<file path="config.mk">
export PLATFORM = asap7
export DESIGN_NAME = multicycle_ctrl
export DESIGN_NICKNAME = d
export VERILOG_FILES = /design/src/rtl/ctrl_pkg.sv /design/src/rtl/cond_check.sv /design/src/rtl/multicycle_ctrl.sv
export SDC_FILE = /design/constraint.sdc
export NUM_CORES = 1
export LEC_CHECK = 0
export ABC_AREA = 1
export BUFFER_PORTS_ARGS = -buffer_cell BUFx2_ASAP7_75t_R
export CAP_MARGIN = 30
export CORE_MARGIN = 1
export CORE_UTILIZATION = 50
export CORNER = BC
export DETAILED_ROUTE_END_ITERATION = 8
export HOLD_SLACK_MARGIN = 6.0
export PLACE_DENSITY = 0.89
export SLEW_MARGIN = 0
export SYNTH_ARGS = -nofsm -noshare
export SYNTH_HDL_FRONTEND = slang
export SYNTH_SLANG_ARGS = --single-unit
</file>
<file path="constraint.sdc">
# times in ps, capacitances in fF
create_clock -name clk -period 508 [get_ports clk]
set_input_delay 101.6 -clock clk [delete_from_list [all_inputs] [get_ports clk]]
set_output_delay 101.6 -clock clk [all_outputs]
set_load 1 [all_outputs]
</file>
<file path="src/rtl/ctrl_pkg.sv">
// ctrl_pkg -- shared encodings for the multicycle controller: FSM states,
// instruction field values, datapath select codes and funct decode helpers.
package ctrl_pkg;

    typedef enum logic [3:0] {
        FETCH   = 4'd0,
        DECODE  = 4'd1,
        MEM_ADR = 4'd2,
        MEM_RD  = 4'd3,
        MEM_WB  = 4'd4,
        MEM_WR  = 4'd5,
        EXEC_R  = 4'd6,
        EXEC_I  = 4'd7,
        ALU_WB  = 4'd8,
        BRANCH  = 4'd9
    } state_t;

    localparam logic [1:0] OP_DP  = 2'b00;
    localparam logic [1:0] OP_MEM = 2'b01;
    localparam logic [1:0] OP_BR  = 2'b10;
    localparam logic [1:0] OP_SYS = 2'b11;

    localparam logic [3:0] FUNCT_AND = 4'b0000;
    localparam logic [3:0] FUNCT_SUB = 4'b0010;
    localparam logic [3:0] FUNCT_ADD = 4'b0100;
    localparam logic [3:0] FUNCT_CMP = 4'b1010;
    localparam logic [3:0] FUNCT_ORR = 4'b1100;

    localparam logic [3:0] COND_EQ = 4'b0000;
    localparam logic [3:0] COND_NE = 4'b0001;
    localparam logic [3:0] COND_CS = 4'b0010;
    localparam logic [3:0] COND_CC = 4'b0011;
    localparam logic [3:0] COND_MI = 4'b0100;
    localparam logic [3:0] COND_PL = 4'b0101;
    localparam logic [3:0] COND_VS = 4'b0110;
    localparam logic [3:0] COND_VC = 4'b0111;
    localparam logic [3:0] COND_HI = 4'b1000;
    localparam logic [3:0] COND_LS = 4'b1001;
    localparam logic [3:0] COND_GE = 4'b1010;
    localparam logic [3:0] COND_LT = 4'b1011;
    localparam logic [3:0] COND_GT = 4'b1100;
    localparam logic [3:0] COND_LE = 4'b1101;
    localparam logic [3:0] COND_AL = 4'b1110;
    localparam logic [3:0] COND_NV = 4'b1111;

    localparam logic [1:0] ALU_ADD = 2'b00;
    localparam logic [1:0] ALU_SUB = 2'b01;
    localparam logic [1:0] ALU_AND = 2'b10;
    localparam logic [1:0] ALU_ORR = 2'b11;

    localparam logic [1:0] SRC_B_RM   = 2'b00;
    localparam logic [1:0] SRC_B_IMM  = 2'b01;
    localparam logic [1:0] SRC_B_FOUR = 2'b10;

    localparam logic [1:0] RES_ALU_OUT = 2'b00;
    localparam logic [1:0] RES_MEM     = 2'b01;
    localparam logic [1:0] RES_ALU     = 2'b10;

    // Per-state control word held in the output register.
    typedef struct packed {
        logic       mem_req;
        logic       mem_write;
        logic       adr_src;
        logic       pc_write;
        logic       reg_write;
        logic       flag_write;
        logic [1:0] alu_src_b;
        logic [1:0] alu_ctrl;
        logic [1:0] result_src;
    } ctrl_out_t;

    function automatic logic [1:0] funct_alu(input logic [3:0] funct);
        case (funct)
            FUNCT_SUB, FUNCT_CMP: return ALU_SUB;
            FUNCT_AND:            return ALU_AND;
            FUNCT_ORR:            return ALU_ORR;
            default:              return ALU_ADD;
        endcase
    endfunction

    function automatic logic funct_writes(input logic [3:0] funct);
        return funct inside {FUNCT_ADD, FUNCT_SUB, FUNCT_AND, FUNCT_ORR};
    endfunction

endpackage

</file>
<file path="src/rtl/cond_check.sv">
// cond_check -- evaluates an instruction condition field against the NZCV
// flag register. Only built when COND_EXEC_EN is defined.
`ifdef COND_EXEC_EN
module cond_check
    import ctrl_pkg::*;
(
    input  logic [3:0] cond,
    input  logic [3:0] flags,
    output logic       pass
);

    logic n, z, c, v;
    assign {n, z, c, v} = flags;

    always_comb begin
        // NOTE: give the output a value before the case so no path leaves it unassigned (no latch).
        pass = 1'b0;
        case (cond)
            COND_EQ: pass = z;
            COND_NE: pass = !z;
            COND_CS: pass = c;
            COND_CC: pass = !c;
            COND_MI: pass = n;
            COND_PL: pass = !n;
            COND_VS: pass = v;
            COND_VC: pass = !v;
            COND_HI: pass = c && !z;
            COND_LS: pass = !c || z;
            COND_GE: pass = (n == v);
            COND_LT: pass = (n != v);
            COND_GT: pass = !z && (n == v);
            COND_LE: pass = z || (n != v);
            COND_AL: pass = 1'b1;
            COND_NV: pass = 1'b0;
            default: pass = 1'b0;
        endcase
    end

endmodule
`endif

</file>
<file path="src/rtl/multicycle_ctrl.sv">
// multicycle_ctrl -- Moore control FSM for a multicycle ARM-style datapath.
// Define COND_EXEC_EN to enable conditional execution against the flag register.
module multicycle_ctrl
    import ctrl_pkg::*;
(
    input  logic        clk,
    input  logic        rst,
    input  logic [31:0] instr,
    input  logic [3:0]  alu_flags,
    input  logic        mem_ready,
    output logic        mem_req,
    output logic        mem_write,
    output logic        adr_src,
    output logic        ir_write,
    output logic        pc_write,
    output logic        reg_write,
    output logic        flag_write,
    output logic [1:0]  alu_src_b,
    output logic [1:0]  alu_ctrl,
    output logic [1:0]  result_src,
    output logic [3:0]  state
);

    state_t     state_q, state_d;
    ctrl_out_t  out_q;
    logic [3:0] flags_q;
    logic       cond_pass;

    logic [1:0] op;
    logic [3:0] funct;
    logic       i_bit, u_bit, s_bit;
    assign op    = instr[27:26];
    assign i_bit = instr[25];
    assign funct = instr[24:21];
    assign u_bit = instr[23];
    assign s_bit = instr[20];

`ifdef COND_EXEC_EN
    cond_check u_cond_check (
        .cond  (instr[31:28]),
        .flags (flags_q),
        .pass  (cond_pass)
    );
    logic unused_bits;
    assign unused_bits = ^{instr[22], instr[19:0]};
`else
    // Every instruction runs as AL; the flag register is still maintained.
    assign cond_pass = 1'b1;
    logic unused_bits;
    assign unused_bits = ^{instr[31:28], instr[22], instr[19:0], flags_q};
`endif

    function automatic ctrl_out_t moore_outputs(input state_t s, input logic [3:0] fn,
                                                input logic s_flag, input logic up);
        ctrl_out_t o;
        o = '0;
        case (s)
            FETCH: begin
                o.mem_req   = 1'b1;
                o.alu_src_b = SRC_B_FOUR;
                o.alu_ctrl  = ALU_ADD;
            end
            MEM_ADR: begin
                o.alu_src_b = SRC_B_IMM;
                o.alu_ctrl  = up ? ALU_ADD : ALU_SUB;
            end
            MEM_RD: begin
                o.mem_req = 1'b1;
                o.adr_src = 1'b1;
            end
            MEM_WB: begin
                o.reg_write  = 1'b1;
                o.result_src = RES_MEM;
            end
            MEM_WR: begin
                o.mem_req   = 1'b1;
                o.mem_write = 1'b1;
                o.adr_src   = 1'b1;
            end
            EXEC_R, EXEC_I: begin
                o.alu_src_b  = (s == EXEC_I) ? SRC_B_IMM : SRC_B_RM;
                o.alu_ctrl   = funct_alu(fn);
                o.flag_write = s_flag || (fn == FUNCT_CMP);
            end
            ALU_WB: begin
                o.reg_write  = 1'b1;
                o.result_src = RES_ALU_OUT;
            end
            BRANCH: begin
                o.pc_write   = 1'b1;
                o.alu_src_b  = SRC_B_IMM;
                o.result_src = RES_ALU;
            end
            default: ;
        endcase
        return o;
    endfunction

    always_comb begin
        state_d = state_q;
        case (state_q)
            FETCH:   if (mem_ready) state_d = DECODE;
            DECODE: begin
                if (!cond_pass) begin
                    state_d = FETCH;
                end else begin
                    case (op)
                        OP_DP:  state_d = i_bit ? EXEC_I : EXEC_R;
                        OP_MEM: state_d = MEM_ADR;
                        OP_BR:  state_d = BRANCH;
                        OP_SYS: state_d = FETCH;
                        default: state_d = FETCH;
                    endcase
                end
            end
            MEM_ADR: state_d = s_bit ? MEM_RD : MEM_WR;
            MEM_RD:  if (mem_ready) state_d = MEM_WB;
            MEM_WR:  if (mem_ready) state_d = FETCH;
            EXEC_R, EXEC_I: state_d = funct_writes(funct) ? ALU_WB : FETCH;
            default: state_d = FETCH;
        endcase
    end

    // The output register is loaded with the control word of the state being
    // entered, so it always lines up with state_q.
    always_ff @(posedge clk or negedge rst) begin
        if (!rst) begin
            state_q <= FETCH;
            out_q   <= moore_outputs(FETCH, 4'b0000, 1'b0, 1'b0);
            flags_q <= 4'b0000;
        end else begin
            // NOTE: non-blocking assignments so every register samples pre-edge values.
            state_q <= state_d;
            out_q   <= moore_outputs(state_d, funct, s_bit, u_bit);
            if (out_q.flag_write) flags_q <= alu_flags;
        end
    end

    // IR/PC capture must coincide with the data handshake, so the fetch
    // enables follow mem_ready directly; rst gates every output low at once.
    logic fetch_done;
    assign fetch_done = rst && (state_q == FETCH) && mem_ready;

    assign mem_req    = rst && out_q.mem_req;
    assign mem_write  = rst && out_q.mem_write;
    assign adr_src    = rst && out_q.adr_src;
    assign ir_write   = fetch_done;
    assign pc_write   = (rst && out_q.pc_write) || fetch_done;
    assign reg_write  = rst && out_q.reg_write;
    assign flag_write = rst && out_q.flag_write;
    assign alu_src_b  = rst ? out_q.alu_src_b  : 2'b00;
    assign alu_ctrl   = rst ? out_q.alu_ctrl   : 2'b00;
    assign result_src = rst ? out_q.result_src : 2'b00;
    assign state      = state_q;

endmodule

</file>
## After elaboration in Yosys (flattened, before gate mapping)

Cells that the tools add are included.

| operators by class | value |
|---|---|
| eq/ne operators | 21 |
| multiplexer cells | 23 |
| reduce and logical (&&, ||, !) cells | 22 |

Operators with widths:

| operator | count |
|---|---|
| $eq A4 B3 Y1 const B | 8 |
| $pmux W4 S6 | 1 |
| $eq A4 B2 Y1 const B | 5 |
| $eq A4 B4 Y1 const B | 4 |
| $mux W4 | 4 |
| $pmux W4 S4 | 1 |
| $logic_not A4 Y1 | 3 |
| $pmux W2 S3 | 2 |
| $reduce_or A2 Y1 | 6 |
| $mux W1 | 9 |
| $logic_and A1 B1 Y1 | 8 |
| $pmux W2 S2 | 2 |
| $mux W2 | 3 |
| $eq A2 B2 Y1 const B | 2 |
| $eq A4 B1 Y1 const B | 1 |
| $reduce_bool A4 Y1 | 1 |
| $mux W3 | 1 |
| $reduce_or A3 Y1 | 1 |
| $eq A2 B1 Y1 const B | 1 |
| $logic_not A2 Y1 | 1 |
| $logic_or A1 B1 Y1 | 2 |

| storage, ports and cells | value |
|---|---|
| bits in registers | 16 |
| input port bits | 39 |
| output and inout port bits | 17 |
| word-level logic and storage cells | 76 |

## Depth between registers and ports, before layout

Gate-level depths: netlist (run 1).

| depth | value |
|---|---|
| word-level depth | 7 |
| depth in mapped cells | 8 |
| depth with buffers taken out | 8 |

## Worst setup path before layout (run 1)

Ideal clock, no wire load.

| path | value |
|---|---|
| kind | input to output |
| from | in mem_ready |
| to | out ir_write |
| arrival | 151.2 ps |
| required time | 406.4 ps |
| path slack | 255.2 ps |
| cell stages on the path | 3 |
| buffers on the path | 1 |
| path through | BUFx3 > AND3x1 > AND2x2 |

| on the way | value |
|---|---|
| cells in the longest elaborated chain, start to end | 1 |

RTL lines:

| item | RTL line | text |
|---|---|---|
| start, declared | multicycle_ctrl.sv:10 | `input logic mem_ready,` |
| $logic_and A1 B1 Y1 | multicycle_ctrl.sv:142 | `assign fetch_done = rst && (state_q == FETCH) && mem_ready;` |
| end, declared | multicycle_ctrl.sv:14 | `output logic ir_write,` |

No other way between the ends.

## Final worst setup path (run 1)

| path | value |
|---|---|
| from | in rst |
| to | out pc_write |

| on the way | value |
|---|---|
| cells in the longest elaborated chain, start to end | 3 |
| elaborated cells between the ends (all ways) | 4 |
| classes of those cells | reduce/logical: 4 |

RTL lines:

| item | RTL line | text |
|---|---|---|
| start, declared | multicycle_ctrl.sv:7 | `input logic rst,` |
| $logic_and A1 B1 Y1 (2 in a row) | multicycle_ctrl.sv:142 |  |
| $logic_or A1 B1 Y1 (*) | multicycle_ctrl.sv:148 | `assign pc_write = (rst && out_q.pc_write) \|\| fetch_done;` |
| end, declared | multicycle_ctrl.sv:15 | `output logic pc_write,` |

Every way passes the cells marked *; elsewhere a longest branch is shown, timed or not.

==> results.rst, run 1 <==
.. list-table::
   :header-rows: 1

   * - Metric
     - Value
   * - Outcome
     - completed
   * - Post-route fraction of the period consumed by the critical path
     - 66.5%
   * - Fraction of layout instances using a drive strength above 1
     - 33.1%
   * - Final weighted congestion of routability-driven global placement
     - 0.481
   * - Worst EP arrival
     - 236 ps
   * - Die width
     - 7.24 um
   * - Clock tree buffer depth
     - 2
   * - Placeable core region
     - 26.6 um^2
   * - Global-route wire length before repair
     - 393 um
   * - Number of search-and-repair iterations in the first detailed-routing pass
     - 3
   * - Vias post-DR
     - 918
   * - Layout Area Growth over Synthesis
     - 27.9%
   * - Fillers
     - 147
   * - Number of DRC markers after the initial detailed-route iteration
     - 13
   * - Mean instance size in the synthesized netlist
     - 0.134 um^2
   * - Summed negative setup slack over all endpoints
     - 0 ps
   * - Overall die area
     - 52.3 um^2
   * - Leakage Power
     - 0.00813 uW
   * - Estimated wirelength of the detail-placed design
     - 194 um
   * - Most common cell type on the critical path
     - BUFx2_ASAP7_75t_R
   * - Via count of the first global-routing pass
     - 936
   * - Sum of internal, switching and leakage power
     - 195 uW
   * - Adder-cell share of the synthesized area
     - 0%
   * - Hold Path Class
     - reg -> reg
   * - Number of failing hold endpoints at the final stage
     - 0
   * - Routed wire per std cell
     - 1.20 um
   * - CP Cell Sequence
     - BUFx2, INVx1, NOR2x1, AO21x1, BUFx2
   * - CTS tree
     - built
   * - TritonCTS Sinks
     - 15
   * - Worst Max-Slew Pin Slew
     - 85.9 ps
   * - Critical Path RT
     - 406 ps
   * - CTS Root Cell
     - BUFx2_ASAP7_75t_R
   * - YS warnings
     - 1
   * - Slowest CP cell
     - INVx1_ASAP7_75t_R
   * - Maximum number of pins on one net before global-route repair
     - 19
   * - Number of rows created at floorplan
     - 19
   * - Number of buffer and inverter instances along the worst setup path
     - 3
   * - Final count of pins violating max slew
     - 0
   * - Clock insertion delay at the later pin of the skew report
     - 31 ps
   * - Commonest non-fill, non-tap cell in the layout
     - BUFx2_ASAP7_75t_R
   * - Maximum achievable frequency
     - 2960 MHz
   * - DIE HEIGHT
     - 7.24 um
   * - Post-CTS setup buffer count
     - 0
   * - Relative max-transition margin
     - 73.2%
   * - Setup violators final
     - 0
   * - Residual antenna-violating net count after detailed routing
     - 0
   * - Number of hold-repair buffers added at the cts stage
     - 0
   * - Vias per cell
     - 5.02
   * - Synth Cell Area
     - 13.7 um^2
   * - Dominant delay contributor by cell family on the critical path
     - buffers and inverters
   * - Count of distinct cell types in the synthesized netlist
     - 24
   * - Maximum single-stage delay on the critical path
     - 51 ps
   * - Compound-gate portion of the synthesized area
     - 11.7%
   * - Part of the Yosys area used for sequential elements
     - 41.5%
   * - Ports placed on the boundary
     - 56
   * - Gate count of the mapped netlist
     - 102
   * - Post-CTS sizing
     - 0
   * - Number of nets at the end of the flow
     - 185
   * - Critical path launch point type
     - input pin
   * - Parity-gate share of the synthesized area counting xor and xnor cells
     - 0%
   * - Clock input transition at the sequential cells of the worst setup and hold paths
     - 18 ps
   * - Maximum capacitance violations
     - 0
   * - Endpoint class of the critical path
     - primary output
   * - Area after DPL
     - 17.2 um^2
   * - Initial core utilization
     - 51.5%
   * - Total power divided by cell area
     - 11100 nW/um^2
   * - Critical-path maximum fanout
     - 18
   * - Critical path type
     - in -> out
   * - Register bit count reported by yosys
     - 15
   * - Combinational family with the most area after synthesis
     - simple AND/OR/NAND/NOR gates
   * - Unrepaired setup endpoints after global routing
     - false
   * - Final routed DRC violation total
     - 0
   * - Non-Filler Cell Area, Final
     - 17.5 um^2
   * - Worst Clk Skew
     - 1.90 ps
   * - Global-route usage over all layers
     - 5.77%
   * - Detailed Route WL
     - 220 um
   * - Crit path time final
     - 338 ps
   * - Simple-gate portion of the synthesized area
     - 38.6%
   * - CTS Buf Count
     - 3
   * - Commonest cells after routing, fill and taps aside
     - BUFx2_ASAP7_75t_R, NOR2x1_ASAP7_75t_R, DFFASRHQNx1_ASAP7_75t_R, TIEHIx1_ASAP7_75t_R, INVx1_ASAP7_75t_R
   * - Count of port buffers added during placement
     - 27
   * - Residual overflow from global routing
     - 0
   * - Total inserted antenna cells
     - 0
   * - VDD IR max
     - 0.00451 V
   * - H-tree depth reported by CTS
     - 1
through the flow:
step	util (%)	setup slack, ps	cells	hold WS, ps
6_report	65.9	170	183	64.7
4_1_cts	65.9	169	183	64.0
3_3_place_gp	64.8	172	179	62.9
2_1_floorplan	-	255	116	59.7
5_1_grt	65.9	161	183	65.7
3_5_place_dp	64.8	169	179	63.1
logic make-up after synthesis:
kind of cell	count (synthesis)
simple gates	51
buf+inv	20
compound gates	15
flops	15
other cells	1
path summary, 6_finish.rpt:
path / from / end / slack [ps] / cells past startpoint
max: rst / pc_write / 170 / 5
min: state[2] / out_q[7] / 65 / 2
max reg2reg: state[1] / out_q[2] / 314 / 8
min reg2reg: state[2] / out_q[7] / 65 / 2
max in group asynchronous: rst / out_q[5] / 403 / 1
min in group asynchronous: rst / out_q[6] / 74 / 1
cell usage after synthesis (all sizes together):
master	instances	area, um^2
NAND3	1	0.160
NOR3	6	0.962
INV	18	0.919
AND4	1	0.102
DFFASRHQN	15	5.69
OR2	1	0.117
TIEHI	1	0.0437
AND2	3	0.262
OA211	2	0.233
NOR2	20	1.81
BUF	2	0.160
NAND2	16	1.57
AND3	1	0.0875
OA21	2	0.204
OR4	2	0.219
OAI21	7	0.816
AO21	4	0.350
worst min-delay path: stages, from the launching register on:
cell and delay, ps:
DFFASRHQNx1_ASAP7_75t_R 51, OR4x2_ASAP7_75t_R 20, OAI21x1_ASAP7_75t_R 7
power breakdown:
part           switching (uW)  internal [uW]  leakage [uW]
Sequential               13.3           53.5       0.00158
Combinational            63.7           40.8       0.00637
Clock                    13.3           10.5      0.000174
final cells by class:
type / count / area (um^2) / share of cell area (%)
multi-input combinational: 66 / 6.90 / 39.4
inverter: 18 / 0.919 / 5.24
timing repair buffer: 27 / 1.97 / 11.2
tie: 15 / 0.656 / 3.74
tap: 38 / 1.11 / 6.32
sequential: 15 / 5.69 / 32.4
clock buffer: 4 / 0.292 / 1.66
per-layer routing:
layer / part of all wire [%] / up-vias / wire, um / track usage [%]
M1: - / 386 / - / -
M2: 35 / 470 / 77 / 12.1
M3: 50 / 52 / 110 / 12.0
M4: 10 / 10 / 22 / 1.95
M5: 4.5 / 0 / 10 / 2.24
M6: 0 / 0 / 0 / 0
M7: 0 / - / 0 / 0
registers in the layout, indices dropped and copies added (netlist names):
register,count
out_q,11
state,4
Note: power is estimated with default switching activity, not from simulation.
==> run 2: changes to the inputs <==
--- a/config.mk
+++ b/config.mk
@@ -5,15 +5,15 @@
 export SDC_FILE = /design/constraint.sdc
 export NUM_CORES = 1
 export LEC_CHECK = 0
-export ABC_AREA = 1
+export ABC_AREA = 0
 export BUFFER_PORTS_ARGS = -buffer_cell BUFx2_ASAP7_75t_R
 export CAP_MARGIN = 30
 export CORE_MARGIN = 1
-export CORE_UTILIZATION = 50
+export CORE_UTILIZATION = 45
 export CORNER = BC
 export DETAILED_ROUTE_END_ITERATION = 8
 export HOLD_SLACK_MARGIN = 6.0
-export PLACE_DENSITY = 0.89
+export PLACE_DENSITY = 0.83
 export SLEW_MARGIN = 0
 export SYNTH_ARGS = -nofsm -noshare
 export SYNTH_HDL_FRONTEND = slang
==> constraint.sdc (replaced) <==
# times in ps, capacitances in fF
create_clock -name clk -period 340 [get_ports clk]
set_input_delay 68 -clock clk [delete_from_list [all_inputs] [get_ports clk]]
set_output_delay 68 -clock clk [all_outputs]
set_load 1 [all_outputs]
==> results.rst, run 2 <==
.. list-table::
   :header-rows: 1

   * - Metric
     - Value
   * - Ports placed on the boundary
     - 56
   * - Unrepaired setup endpoints after global routing
     - false
   * - Residual antenna-violating net count after detailed routing
     - 0
   * - Worst EP arrival
     - 164 ps
   * - Summed negative setup slack over all endpoints
     - 0 ps
   * - Worst Clk Skew
     - 2.32 ps
   * - Core occupancy in the finished layout
     - 60.6%
   * - Combined flip-flop and latch cell area
     - 5.69 um^2
   * - Final routed DRC violation total
     - 0
   * - Overall die area
     - 54.7 um^2
   * - Critical Path RT
     - 272 ps
   * - Critical-path maximum fanout
     - 9
   * - Outcome
     - completed
   * - Count of port buffers added during placement
     - 27
   * - Part of the Yosys area used for sequential elements
     - 43.4%
   * - Commonest non-fill, non-tap cell in the layout
     - BUFx2_ASAP7_75t_R
   * - Hold Path Class
     - in -> async
   * - Final weighted congestion of routability-driven global placement
     - 0.475
   * - Initial core utilization
     - 47.8%
   * - Estimated wirelength of the detail-placed design
     - 191 um
   * - Total power divided by cell area
     - 16400 nW/um^2
   * - Crit path time final
     - 232 ps
   * - DIE HEIGHT
     - 7.40 um
   * - Dominant delay contributor by cell family on the critical path
     - flip-flops
   * - Slowest CP cell
     - DFFASRHQNx1_ASAP7_75t_R
   * - Synth Cell Area
     - 13.1 um^2
   * - Post-route fraction of the period consumed by the critical path
     - 68.4%
   * - Max FFs per register
     - 11
   * - YS warnings
     - 1
   * - Layout Area Growth over Synthesis
     - 26.7%
   * - Fillers
     - 144
   * - Global-route usage over all layers
     - 5.84%
   * - Top reg by flops
     - out_q
   * - Final count of pins violating max slew
     - 0
   * - Vias post-DR
     - 936
   * - CTS Buf Count
     - 3
   * - Final setup slack of the worst path
     - 108 ps
   * - Maximum capacitance violations
     - 0
   * - Register bit count reported by yosys
     - 15
   * - Detailed Route WL
     - 227 um
   * - Critical path type
     - reg -> out
   * - Vias per cell
     - 5.17
   * - CP Cell Sequence
     - AND5x1, OA21x2, BUFx2
   * - Most frequent cell after synthesis
     - INVx1_ASAP7_75t_R
   * - Number of buffer and inverter instances along the worst setup path
     - 1
   * - TritonCTS Sinks
     - 15
   * - Async SR Flop Fraction
     - 100%
   * - CTS tree
     - built
   * - Via count of the first global-routing pass
     - 927
   * - Post-CTS sizing
     - 0
   * - Biggest area consumer among synthesized cells
     - DFFASRHQNx1_ASAP7_75t_R
   * - Fraction of layout instances using a drive strength above 1
     - 44.1%
   * - Post-CTS setup buffer count
     - 0
   * - Critical path launch point type
     - flip-flop
   * - Clock tree buffer depth
     - 2
   * - Maximum number of pins on one net before global-route repair
     - 29
   * - Commonest cells after routing, fill and taps aside
     - BUFx2_ASAP7_75t_R, INVx1_ASAP7_75t_R, AND2x2_ASAP7_75t_R
   * - H-tree depth reported by CTS
     - 1
   * - Total inserted antenna cells
     - 0
   * - Post-synth top cells
     - INVx1_ASAP7_75t_R, AND2x2_ASAP7_75t_R, DFFASRHQNx1_ASAP7_75t_R, AO21x1_ASAP7_75t_R
   * - Number of hold-repair buffers added at the cts stage
     - 0
   * - Setup violators final
     - 0
   * - Leakage Power
     - 0.00823 uW
   * - Count of distinct cell types in the synthesized netlist
     - 27
   * - Placeable core region
     - 27.4 um^2
   * - Die width
     - 7.40 um
   * - Relative max-transition margin
     - 76.0%
   * - Number of rows created at floorplan
     - 19
   * - Mean instance size in the synthesized netlist
     - 0.129 um^2
   * - Number of DRC markers after the initial detailed-route iteration
     - 33
   * - Routed wire per std cell
     - 1.25 um
   * - Global-route wire length before repair
     - 388 um
   * - Post-route insts no fill
     - 181
   * - Gate count of the mapped netlist
     - 102
   * - Placed insts
     - 177
   * - Post-Place Worst Slack
     - 122 ps
   * - Area of combinational cells with multiple inputs
     - 5.70 um^2
   * - Residual overflow from global routing
     - 0
   * - VDD IR max
     - 0.00659 V
   * - Clock input transition at the sequential cells of the worst setup and hold paths
     - 19 ps
   * - Number of nets at the end of the flow
     - 183
   * - Leading post-synthesis cells by cell area
     - DFFASRHQNx1_ASAP7_75t_R, AND2x2_ASAP7_75t_R, INVx1_ASAP7_75t_R
   * - Primary flip-flop cell chosen by synthesis mapping
     - DFFASRHQNx1_ASAP7_75t_R
   * - Share of the synthesized area in the top cell type
     - 43.4%
   * - Maximum achievable frequency
     - 4300 MHz
   * - Worst Max-Slew Pin Slew
     - 76.9 ps
   * - Maximum single-stage delay on the critical path
     - 65 ps
   * - Number of search-and-repair iterations in the first detailed-routing pass
     - 2
   * - Number of failing hold endpoints at the final stage
     - 0
   * - Sum of internal, switching and leakage power
     - 272 uW
   * - Endpoint class of the critical path
     - primary output
   * - CTS Root Cell
     - BUFx2_ASAP7_75t_R
   * - Clock insertion delay at the later pin of the skew report
     - 31 ps
run 2: layer usage:
metal	wire (um)	GRT usage (%)	vias to the layer above
M1	-	-	391
M4	30	2.47	12
M2	73	10.6	480
M5	13	3.34	0
M3	111	12.3	53
M6	0	0	0
M7	0	0	-
run 2: through the flow:
stage | hold slack, ps | instance area (um^2)
after global routing | 44.6 | 16.6
after floorplan | 42.2 | 13.7
after global placement | 61.6 | 16.3
final | 44.8 | 16.6
after CTS | 45.9 | 16.6
after detailed placement | 62.0 | 16.3
run 2: logic make-up (layout without fill, tap and decap cells):
family	Yosys count	in the layout	share of synthesized area, %
other	1	15	0.334
AND/OR/NAND/NOR	45	45	32.0
flip-flops	15	15	43.4
AO/OA/AOI/OAI	12	12	11.5
buffers and inverters	29	56	12.8
run 2: cell type report:
| type | instances | share of cell area (%) |
|---|---|---|
| multi-input combinational | 57 | 34.3 |
| sequential | 15 | 34.2 |
| timing repair buffer | 27 | 11.9 |
| tap | 38 | 6.67 |
| tie | 15 | 3.95 |
| clock buffer | 4 | 1.76 |
| inverter | 25 | 7.20 |
run 2: final timing paths:
| check | from | slack [ps] | to | cells after the start |
|---|---|---|---|---|
| setup / recovery | state[1] | 108 | pc_write | 3 |
| setup reg to reg | state[1] | 152 | out_q[4] | 5 |
| min in group clk | instr[25] | 50 | state[0] | 3 |
| hold / removal | rst | 45 | out_q[3] | 1 |
| max in group asynchronous | rst | 258 | out_q[11] | 1 |
| hold reg to reg | state[3] | 62 | out_q[10] | 2 |
run 2: power by group:
group | total (uW) | switching (uW) | internal (uW)
Sequential | 101 | 20.7 | 80.5
Combinational | 134 | 64.2 | 70.2
Clock | 36.0 | 20.3 | 15.7
==> run 3: changes to the inputs <==
--- a/config.mk
+++ b/config.mk
@@ -9,11 +9,11 @@
 export BUFFER_PORTS_ARGS = -buffer_cell BUFx2_ASAP7_75t_R
 export CAP_MARGIN = 30
 export CORE_MARGIN = 1
-export CORE_UTILIZATION = 45
+export CORE_UTILIZATION = 41
 export CORNER = BC
 export DETAILED_ROUTE_END_ITERATION = 8
 export HOLD_SLACK_MARGIN = 6.0
-export PLACE_DENSITY = 0.83
+export PLACE_DENSITY = 0.8
 export SLEW_MARGIN = 0
 export SYNTH_ARGS = -nofsm -noshare
 export SYNTH_HDL_FRONTEND = slang
==> constraint.sdc (replaced) <==
# times in ps, capacitances in fF
create_clock -name clk -period 200 [get_ports clk]
set_input_delay 40 -clock clk [delete_from_list [all_inputs] [get_ports clk]]
set_output_delay 40 -clock clk [all_outputs]
set_load 1 [all_outputs]
==> results.rst, run 3 (synthesized netlist as in run 2, its figures left out) <==
.. list-table::
   :header-rows: 1

   * - Metric
     - Value
   * - Outcome
     - completed
   * - Number of rows created at floorplan
     - 20
   * - M3 Wirelength
     - 117 um
   * - VDD IR max
     - 0.0138 V
   * - CTS Root Cell
     - BUFx2_ASAP7_75t_R
   * - M4 layer wire length in the routed design
     - 28 um
   * - Wl on M2
     - 80 um
   * - Maximum number of pins on one net before global-route repair
     - 18
   * - Ports placed on the boundary
     - 56
   * - Maximum achievable frequency
     - 5150 MHz
   * - Global-route wire length before repair
     - 408 um
   * - DIE HEIGHT
     - 7.65 um
   * - Detailed Route WL
     - 239 um
   * - Total inserted antenna cells
     - 0
   * - TritonCTS Sinks
     - 15
   * - Final count of pins violating max slew
     - 0
   * - Overall die area
     - 58.6 um^2
   * - Worst Clk Skew
     - 2.37 ps
   * - Core occupancy in the finished layout
     - 58.7%
   * - Internal reg-to-reg setup slack
     - 8 ps
   * - Post-route insts no fill
     - 192
   * - Number of search-and-repair iterations in the first detailed-routing pass
     - 2
   * - Critical-path maximum fanout
     - 3
   * - Relative max-transition margin
     - 87.5%
   * - Critical Path RT
     - 160 ps
   * - Worst Max-Slew Pin Slew
     - 39.9 ps
   * - Die width
     - 7.65 um
   * - Summed negative setup slack over all endpoints
     - 0 ps
   * - Number of hold-repair buffers added at the cts stage
     - 0
   * - Final weighted congestion of routability-driven global placement
     - 0.509
   * - Placed insts
     - 181
   * - Max FFs per register
     - 11
   * - Number of nets at the end of the flow
     - 192
   * - Leakage Power
     - 0.00935 uW
   * - Hold Path Class
     - in -> async
   * - Endpoint class of the critical path
     - primary output
   * - GRT M3 Usage
     - 10.3%
   * - Fraction of layout instances using a drive strength above 1
     - 48.0%
   * - Setup violators final
     - 0
   * - Via count of the first global-routing pass
     - 960
   * - Worst EP arrival
     - 154 ps
   * - Global routing's busiest layer
     - M2
   * - Clock input transition at the sequential cells of the worst setup and hold paths
     - 19 ps
   * - Top reg by flops
     - out_q
   * - CP Cell Sequence
     - BUFx3, AND5x2, OA21x2, BUFx3
   * - R2r endpoint
     - out_q[4]
   * - Routed wire per std cell
     - 1.24 um
   * - Maximum capacitance violations
     - 0
   * - Number of DRC markers after the initial detailed-route iteration
     - 25
   * - Clock insertion delay at the later pin of the skew report
     - 32 ps
   * - Maximum single-stage delay on the critical path
     - 46 ps
   * - Fillers
     - 165
   * - Unrepaired setup endpoints after global routing
     - false
   * - Commonest non-fill, non-tap cell in the layout
     - BUFx2_ASAP7_75t_R
   * - Slowest CP cell
     - DFFASRHQNx1_ASAP7_75t_R
   * - Count of port buffers added during placement
     - 27
   * - Post-route fraction of the period consumed by the critical path
     - 97.0%
   * - Layout Area Growth over Synthesis
     - 35.8%
   * - Worst r2r src
     - state[0]
   * - Number of failing hold endpoints at the final stage
     - 0
   * - Sum of internal, switching and leakage power
     - 536 uW
   * - CTS tree
     - built
   * - CTS Buf Count
     - 3
   * - Critical path launch point type
     - flip-flop
   * - Vias post-DR
     - 982
   * - GR Layer Usage M2
     - 11.2%
   * - Crit path time final
     - 194 ps
   * - Clock tree buffer depth
     - 2
   * - Vias per cell
     - 5.11
   * - R2r worst-path depth
     - 7
   * - Placeable core region
     - 30.3 um^2
   * - Total power divided by cell area
     - 30100 nW/um^2
   * - Residual overflow from global routing
     - 0
   * - M4 track utilization from global routing
     - 2.26%
   * - Commonest cells after routing, fill and taps aside
     - BUFx2_ASAP7_75t_R, INVx1_ASAP7_75t_R, AND2x2_ASAP7_75t_R
   * - Final routed DRC violation total
     - 0
   * - Residual antenna-violating net count after detailed routing
     - 0
   * - Estimated wirelength of the detail-placed design
     - 196 um
   * - Most common cell type on the critical path
     - BUFx3_ASAP7_75t_R
   * - Critical path type
     - reg -> out
   * - Initial core utilization
     - 43.2%
   * - Global-route usage over all layers
     - 5.50%
   * - H-tree depth reported by CTS
     - 1
[run 3: cell count changes in the layout (fill, tap and decap cells not counted), sizes merged]
cell  change
BUF       +9
[run 3: layout make-up]
class | count | area [um^2] | share of cell area [%]
Clock buffer | 4 | 0.452 | 2.54
Inverter | 25 | 1.20 | 6.72
Multi-Input combinational cell | 57 | 5.88 | 33.0
Sequential cell | 15 | 5.69 | 31.9
Tap cell | 40 | 1.17 | 6.55
Tie cell | 15 | 0.656 | 3.69
Timing Repair Buffer | 36 | 2.77 | 15.6
[run 3: repair_timing]
| action | 4_1_cts | 5_1_grt |
|---|---|---|
| setup buffers | 5 | 2 |
| pin swaps | 0 | 1 |
| resized for setup | 0 | 2 |
| setup endpoints to repair | 2 | 2 |
[run 3: worst max-delay path: cells and delay by family (launching register included)]
family	cells	cell delay, ps
and+or+nand+nor	1	30
DFF	1	46
AOI/OAI and AO/OA	1	17
buffers and inverters	2	29
[run 3: per-stage QoR]
stage               hold slack, ps  worst slack (ps)  cell area, um^2
finish                        7.67              5.94             17.8
global route                  8.17             0.188             17.8
CTS                           8.42            0.0137             17.4
detailed placement            44.9              16.2             16.5
global placement              45.0              17.6             16.5
floorplan                     14.2              30.1             13.7
[run 3: power by group]
part,internal (uW),switching (uW),total [uW]
registers,137,15.1,152
logic,154,140,295
clock network,53.8,35.6,89.4
total,345,191,536
[run 3: worst max-delay path by stage]
stage,from,to,slack [ps],cells past startpoint
3_5_place_dp,state[1],out_q[4],16,5
6_report,state[0],pc_write,6,4
3_3_place_gp,state[1],out_q[4],18,5
5_1_grt,state[0],pc_write,0.2,4
2_1_floorplan,state[0],out_q[4],30,6
4_1_cts,state[2],pc_write,0.01,3
[run 3: per-layer routing]
| layer | vias up | share of wire [%] |
|---|---|---|
| M6 | 0 | 0 |
| M7 | - | 0 |
| M5 | 0 | 5.4 |
| M1 | 409 | - |
| M4 | 11 | 12 |
| M2 | 496 | 33 |
| M3 | 66 | 49 |
